File: src/rtl/psg_env_sched.sv
// psg_env_sched
// Controller in front of the PSG attribute RAM write port.
//  - Divides clk down to the PSG next_sample strobe.
//  - Forwards host attribute writes to the PSG with one cycle of latency.
//  - Runs a 16-channel volume-envelope engine. Once every ENV_DIV samples it
//    scans all channels and steps each channel's volume one unit toward its
//    target at that channel's rate. Each change is written back to the
//    channel's volume attribute.
//  - The host always owns the write port. The engine stalls on any cycle
//    that carries a host write, so a host snoop is never overwritten.
//
// Ports
//   clk          system clock
//   rst          synchronous, active-high reset
//   host_addr    [6]=0 PSG attribute address in [5:0];
//                [6]=1 envelope register {ch[3:0], reg[1:0]} in [5:0]
//   host_wrdata  host write data
//   host_write   host write strobe, one cycle per write
//   attr_addr    attribute RAM address to PSG
//   attr_wrdata  attribute RAM data to PSG
//   attr_write   attribute RAM write strobe to PSG
//   next_sample  one-cycle sample strobe to PSG
//   scan_busy    high while the envelope scan runs
module psg_env_sched #(
    parameter int SAMPLE_DIV = 512,
    parameter int ENV_DIV    = 16
) (
    input  logic       clk,
    input  logic       rst,
    input  logic [6:0] host_addr,
    input  logic [7:0] host_wrdata,
    input  logic       host_write,
    output logic [5:0] attr_addr,
    output logic [7:0] attr_wrdata,
    output logic       attr_write,
    output logic       next_sample,
    output logic       scan_busy
);

    localparam int SCNT_W = $clog2(SAMPLE_DIV);
    localparam int ECNT_W = (ENV_DIV > 1) ? $clog2(ENV_DIV) : 1;
    localparam logic [SCNT_W-1:0] SCNT_MAX = SCNT_W'(SAMPLE_DIV - 1);
    localparam logic [ECNT_W-1:0] ECNT_MAX = ECNT_W'(ENV_DIV - 1);

    typedef enum logic {
        IDLE = 1'b0,
        SCAN = 1'b1
    } state_t;

    // Timers
    logic [SCNT_W-1:0] scnt_q, scnt_d;
    logic              ns_q, ns_d;
    logic [ECNT_W-1:0] ecnt_q, ecnt_d;
    logic              env_start;

    // Scan control
    state_t     state_q, state_d;
    logic [3:0] ch_q, ch_d;

    // Per-channel envelope state
    logic [5:0] cur_q  [16];
    logic [5:0] cur_d  [16];
    logic [5:0] tgt_q  [16];
    logic [5:0] tgt_d  [16];
    logic [1:0] lr_q   [16];
    logic [1:0] lr_d   [16];
    logic [7:0] rate_q [16];
    logic [7:0] rate_d [16];
    logic [7:0] cnt_q  [16];
    logic [7:0] cnt_d  [16];

    // Registered attribute write port
    logic [5:0] attr_addr_q, attr_addr_d;
    logic [7:0] attr_wrdata_q, attr_wrdata_d;
    logic       attr_write_q, attr_write_d;

    // Host decode
    logic [3:0] host_ch;
    logic [1:0] host_reg;

    // Evaluation of the channel under scan
    logic [5:0] sel_cur;
    logic [5:0] sel_tgt;
    logic [1:0] sel_lr;
    logic [7:0] sel_rate;
    logic [8:0] cnt_inc;
    logic       step;
    logic [5:0] new_cur;

    assign host_ch  = host_addr[5:2];
    assign host_reg = host_addr[1:0];

    assign sel_cur  = cur_q[ch_q];
    assign sel_tgt  = tgt_q[ch_q];
    assign sel_lr   = lr_q[ch_q];
    assign sel_rate = rate_q[ch_q];
    // Widened by one bit so cnt+1 cannot wrap before the rate compare.
    assign cnt_inc  = {1'b0, cnt_q[ch_q]} + 9'd1;
    assign step     = (sel_rate != 8'd0) && (cnt_inc >= {1'b0, sel_rate});
    // Only used when cur != tgt, so neither direction can leave 0..63.
    assign new_cur  = (sel_cur < sel_tgt) ? (sel_cur + 6'd1) : (sel_cur - 6'd1);

    // Sample and envelope tick generation
    always_comb begin
        scnt_d = (scnt_q == SCNT_MAX) ? '0 : (scnt_q + SCNT_W'(1));
        ns_d   = (scnt_q == SCNT_MAX);
        ecnt_d = ecnt_q;
        if (ns_q) begin
            ecnt_d = (ecnt_q == ECNT_MAX) ? '0 : (ecnt_q + ECNT_W'(1));
        end
    end

    assign env_start = ns_q && (ecnt_q == ECNT_MAX);

    // Host decode, scan FSM and engine evaluation
    always_comb begin
        state_d       = state_q;
        ch_d          = ch_q;
        cur_d         = cur_q;
        tgt_d         = tgt_q;
        lr_d          = lr_q;
        rate_d        = rate_q;
        cnt_d         = cnt_q;
        attr_addr_d   = attr_addr_q;
        attr_wrdata_d = attr_wrdata_q;
        attr_write_d  = 1'b0;

        if (host_write) begin
            if (!host_addr[6]) begin
                attr_addr_d   = host_addr[5:0];
                attr_wrdata_d = host_wrdata;
                attr_write_d  = 1'b1;
                // Volume attribute writes are mirrored into the engine so
                // it ramps from wherever the host last put the channel.
                if (host_reg == 2'd2) begin
                    cur_d[host_ch] = host_wrdata[5:0];
                    lr_d[host_ch]  = host_wrdata[7:6];
                end
            end else begin
                case (host_reg)
                    2'd0: tgt_d[host_ch] = host_wrdata[5:0];
                    2'd1: begin
                        rate_d[host_ch] = host_wrdata;
                        cnt_d[host_ch]  = 8'd0;
                    end
                    default: ;
                endcase
            end
        end

        case (state_q)
            IDLE: begin
                if (env_start) begin
                    state_d = SCAN;
                    ch_d    = 4'd0;
                end
            end
            SCAN: begin
                // A host write owns this cycle: hold ch and retry next cycle.
                if (!host_write) begin
                    if (sel_rate != 8'd0) begin
                        if (step) begin
                            cnt_d[ch_q] = 8'd0;
                            if (sel_cur != sel_tgt) begin
                                cur_d[ch_q]   = new_cur;
                                attr_addr_d   = {ch_q, 2'b10};
                                attr_wrdata_d = {sel_lr, new_cur};
                                attr_write_d  = 1'b1;
                            end
                        end else begin
                            cnt_d[ch_q] = cnt_inc[7:0];
                        end
                    end
                    if (ch_q == 4'd15) begin
                        state_d = IDLE;
                    end else begin
                        ch_d = ch_q + 4'd1;
                    end
                end
            end
            default: state_d = IDLE;
        endcase
    end

    always_ff @(posedge clk) begin
        if (rst) begin
            scnt_q        <= '0;
            ns_q          <= 1'b0;
            ecnt_q        <= '0;
            state_q       <= IDLE;
            ch_q          <= 4'd0;
            attr_addr_q   <= 6'd0;
            attr_wrdata_q <= 8'd0;
            attr_write_q  <= 1'b0;
            for (int i = 0; i < 16; i++) begin
                cur_q[i]  <= 6'd0;
                tgt_q[i]  <= 6'd0;
                lr_q[i]   <= 2'd0;
                rate_q[i] <= 8'd0;
                cnt_q[i]  <= 8'd0;
            end
        end else begin
            scnt_q        <= scnt_d;
            ns_q          <= ns_d;
            ecnt_q        <= ecnt_d;
            state_q       <= state_d;
            ch_q          <= ch_d;
            attr_addr_q   <= attr_addr_d;
            attr_wrdata_q <= attr_wrdata_d;
            attr_write_q  <= attr_write_d;
            cur_q         <= cur_d;
            tgt_q         <= tgt_d;
            lr_q          <= lr_d;
            rate_q        <= rate_d;
            cnt_q         <= cnt_d;
        end
    end

    assign attr_addr   = attr_addr_q;
    assign attr_wrdata = attr_wrdata_q;
    assign attr_write  = attr_write_q;
    assign next_sample = ns_q;
    assign scan_busy   = (state_q == SCAN);

endmodule
File: config.mk
export PLATFORM = asap7
export DESIGN_NAME = psg_env_sched
export DESIGN_NICKNAME = d
export VERILOG_FILES = /design/src/rtl/psg_env_sched.sv
export SDC_FILE = /design/constraint.sdc
export NUM_CORES = 2
export LEC_CHECK = 0
export ABC_AREA = 1
export BUFFER_PORTS_ARGS = -buffer_cell BUFx4_ASAP7_75t_R
export CELL_PAD_IN_SITES_DETAIL_PLACEMENT = 2
export CELL_PAD_IN_SITES_GLOBAL_PLACEMENT = 2
export CORE_UTILIZATION = 39
export CORNER = BC
export CTS_BUF_LIST = BUFx2_ASAP7_75t_R
export CTS_CLUSTER_SIZE = 28
export DETAILED_ROUTE_END_ITERATION = 8
export GPL_TIMING_DRIVEN = 0
export MAX_ROUTING_LAYER = M5
export PLACE_DENSITY_LB_ADDON = 0.1
export SYNTH_ARGS = -nofsm -noshare
export SYNTH_HDL_FRONTEND = slang
export SYNTH_SLANG_ARGS = --single-unit
File: constraint.sdc
# times in ps, capacitances in fF
create_clock -name clk -period 444 [get_ports clk]
set_input_delay 88.8 -clock clk [delete_from_list [all_inputs] [get_ports clk]]
set_output_delay 88.8 -clock clk [all_outputs]
set_load 5 [all_outputs]
==> metrics.md <==
| Metric | Value |
|---|---|
| Placed inst area | 462 um^2 |
| CP Capture Type | flop |
| Die Width | 36.0 um |
| Flop pwr share | 0.560 |
| Area leader, netlist | DFFHQNx1 |
| Pre-CTS setup slack | -90.0 ps |
| Part of the power in combinational logic | 0.062 |
| Top-area cell type share of the netlist area | 0.333 |
| Total power divided by cell area | 6100 nW/um^2 |
| Fin. max-slew vios | 0 |
| Synth Flop Type | DFFHQNx1 |
| Row cnt | 125 |
| Final nets | 4148 |
| Final hold viol count | 0 |
| Seq cells post-synth | 514 |
| Drt pass-1 iters | 4 |
| Leakage | 383 nW |
| Switching share of power | 0.283 |
| First-pass GRT wire length | 22.8 mm |
| Clock Power Share | 0.378 |
| Area contributors post-synth | DFFHQNx1 (33%), NAND2x1 (11%), AOI21x1 (8.3%), OA21x2 (7.8%), NOR2x1 (6.4%) |
| VDD IR max | 1.85 mV |
| Failing checks | setup timing |
| Vias in the first global route | 31700 |
| Routability cong. | 0.697 |
| Syn_area_per_cell | 0.119 um^2 |
| Seq/Total Area, Yosys | 0.333 |
| Final min period | 446 ps |
| Design Power | 0.00312 W |
| GRT Total Usage | 0.198 |
| Antenna diodes | 0 |
| Starting DRT DRC Count | 478 |
| Worst-Skew Late Latency | 95 ps |
| Syn Inst Count | 3788 |
| Setup crit start | ch_q[1] |
| Slew HR | 0.682 |
| DRC viols | 0 |
| Final WL | 17.2 mm |
| CP arrival | 532 ps |
| Hold Buf Count CTS | 0 |
| Period utilization | 1.00 |
| Die Y-Extent | 36.0 um |
| Status | finished, violations left |
| Worst r2r src | ch_q[1] |
| RSZ-0062 raised after global routing | yes |
| Final worst slack | -1.94 ps |
| Clk buf depth | 3 |
| Ratio of cells with drive above 1 in the final layout | 0.351 |
| Largest net degree at the start of global routing | 20 |
| WHS | 20.4 ps |
| Clock sink total | 514 |
| Ys Warns | 1 |
| Wl on M2 | 7.14 mm |
| Via density | 8.20 |
| Congestion Overflow GR | 0 |
| Critical path class | flop to flop |
| Die area | 1300 um^2 |
| Ys async rst share | 0 |
| Cts bufs inserted | 97 |
| Max FO, Critical Path | 8 |
| Syn nets | 3807 |
| Antenna-violating nets left | 0 |
| Startpoint types | flop |
| CTS tree | done |
| Routed length per instance | 3.82 um |
| Clock root buffer | BUFx2 |
| Setup violators final | 4 |
| Cell internal pwr | 0.00224 W |
| Required time of the critical path | 530 ps |
| Max layer used | M5 |
| Fmax | 2240 MHz |
| Starting Density | 0.394 |
| Max-cap viol count | 0 |
| Distinct cell type count after synthesis | 39 |
| WL M4 | 1.43 mm |
| Core area | 1140 um^2 |
| Setup TNS Final | -3.10 ps |
| Routed via count | 37000 |
| HP Start | host_addr[3] |
| Synth-to-layout area growth | 13.7% |
| Most frequent cell after synthesis | NAND2x1 |
| Finished Cell Area | 512 um^2 |
| Post-DP HPWL | 12.2 mm |
| Detail Route M3 WL | 8.37 mm |
| Fill cell count | 7609 |
| Net Sw Power | 0.000884 W |
| Slew @ Worst Pin | 102 ps |
| I/O Buffers | 27 |
| H-tree depth | 3 |
| Layout Skew | 11.5 ps |
| Worst-path clk slew | 20 ps |
| Netlist Area Pre-Place | 451 um^2 |
| Top post-synthesis cells by count | NAND2x1 (551), INVx1 (525), DFFHQNx1 (514), OA21x2 (343), NOR2x1 (331) |
| Min-delay worst type | input port to flop |
| IO Pins | 35 |
[final cells by class]
| class | count | area, um^2 | share of cell area |
|---|---|---|---|
| multi-input cells | 2511 | 267 | 0.521 |
| flip-flops and latches | 514 | 150 | 0.293 |
| clock inverters | 31 | 2.17 | 0.00424 |
| repair buffers | 246 | 25.4 | 0.0496 |
| clock buffers | 140 | 10.2 | 0.0199 |
| inverters | 530 | 23.5 | 0.0459 |
| well taps | 313 | 9.13 | 0.0178 |
| plain buffers | 229 | 24.8 | 0.0484 |
[repair_timing]
item,in CTS,in global routing
endpoints found under the setup margin,239,237
setup buffers,65,143
cloned,0,11
gates resized for setup,157,202
pin swaps,36,128
[worst max-delay path, cell delays in order, from the launching register on]
cell and delay (ps):
DFFHQNx2 52, BUFx6f 21, BUFx6f 15, NOR2x2 14, BUFx6f 20, BUFx12f 16, BUFx6f 15, AOI22x1 9
NAND3x1 20, OAI21x1 12, NOR2x1 19, INVx1 11, AOI21x1 15, NOR2x1 13, NOR2x1 10, NOR2x1 11
OAI21x1 12, AOI21x1 17, OAI21x1 28, BUFx6f 25, BUFx3 17, NOR2x2 16, AOI21x1 16, AOI21x1 9
[flip-flops by register name, summed over array words and instances (netlist names), 6 cells and up]
register,flops
tgt_q,96
cur_q,96
lr_q,32
rate_q,128
cnt_q,128
attr_addr,6
attr_wrdata,8
scnt_q,9
[power by group through the flow]
stage          sequential (W)  clock (W)  combinational [W]
6_report              0.00175    0.00118           0.000193
5_1_grt               0.00175    0.00126           0.000197
4_1_cts               0.00175    0.00118           0.000183
3_5_place_dp          0.00182          0           0.000179
3_3_place_gp          0.00182          0           0.000179
2_1_floorplan         0.00182          0           0.000127
[cell families after synthesis]
logic type,Yosys count,synth area share
fa+ha+maj,1,0.000453
flops,514,0.333
simple gates,1300,0.265
xor+xnor,13,0.00463
compound gates,1197,0.303
buf+inv,763,0.0940
[stage by stage]
stage,util,cells
3_3_place_gp,0.404,4128
2_1_floorplan,-,3788
3_5_place_dp,0.404,4128
4_1_cts,0.426,4360
5_1_grt,0.447,4514
6_report,0.447,4514
[cells in the final DEF (no fill, tap or decap), drive strengths merged, types with 2 or more instances in the layout]
master | netlist | final
AND2 | 160 | 160
AND3 | 155 | 155
AND5 | 2 | 2
AO21 | 56 | 56
AO22 | 22 | 22
AO221 | 4 | 4
AOI21 | 320 | 320
AOI22 | 67 | 67
AOI221 | 6 | 6
BUF | 233 | 615
DFFHQN | 514 | 514
INV | 530 | 560
NAND2 | 557 | 557
NAND3 | 43 | 43
NOR2 | 339 | 339
NOR3 | 20 | 20
OA21 | 343 | 343
OA211 | 125 | 125
OAI21 | 230 | 230
OAI22 | 23 | 23
OR2 | 8 | 8
OR3 | 3 | 3
OR4 | 8 | 8
OR5 | 4 | 4
XNOR2 | 5 | 5
XOR2 | 8 | 8
[final timing paths]
path | end | slack, ps | cells past startpoint
hold reg to reg | rate_q[67] | 36 | 1
hold / removal | attr_addr[3] | 20 | 3
setup / recovery | cur_q[24] | -2 | 23
setup reg to reg | cur_q[24] | -2 | 23
[routing by layer]
metal,track usage,vias up
M7,-,-
M6,-,0
M5,0.0231,0
M4,0.0424,228
M3,0.308,1819
M2,0.364,21900
M1,-,13100
No activity file was read; power rests on OpenSTA's default activity.
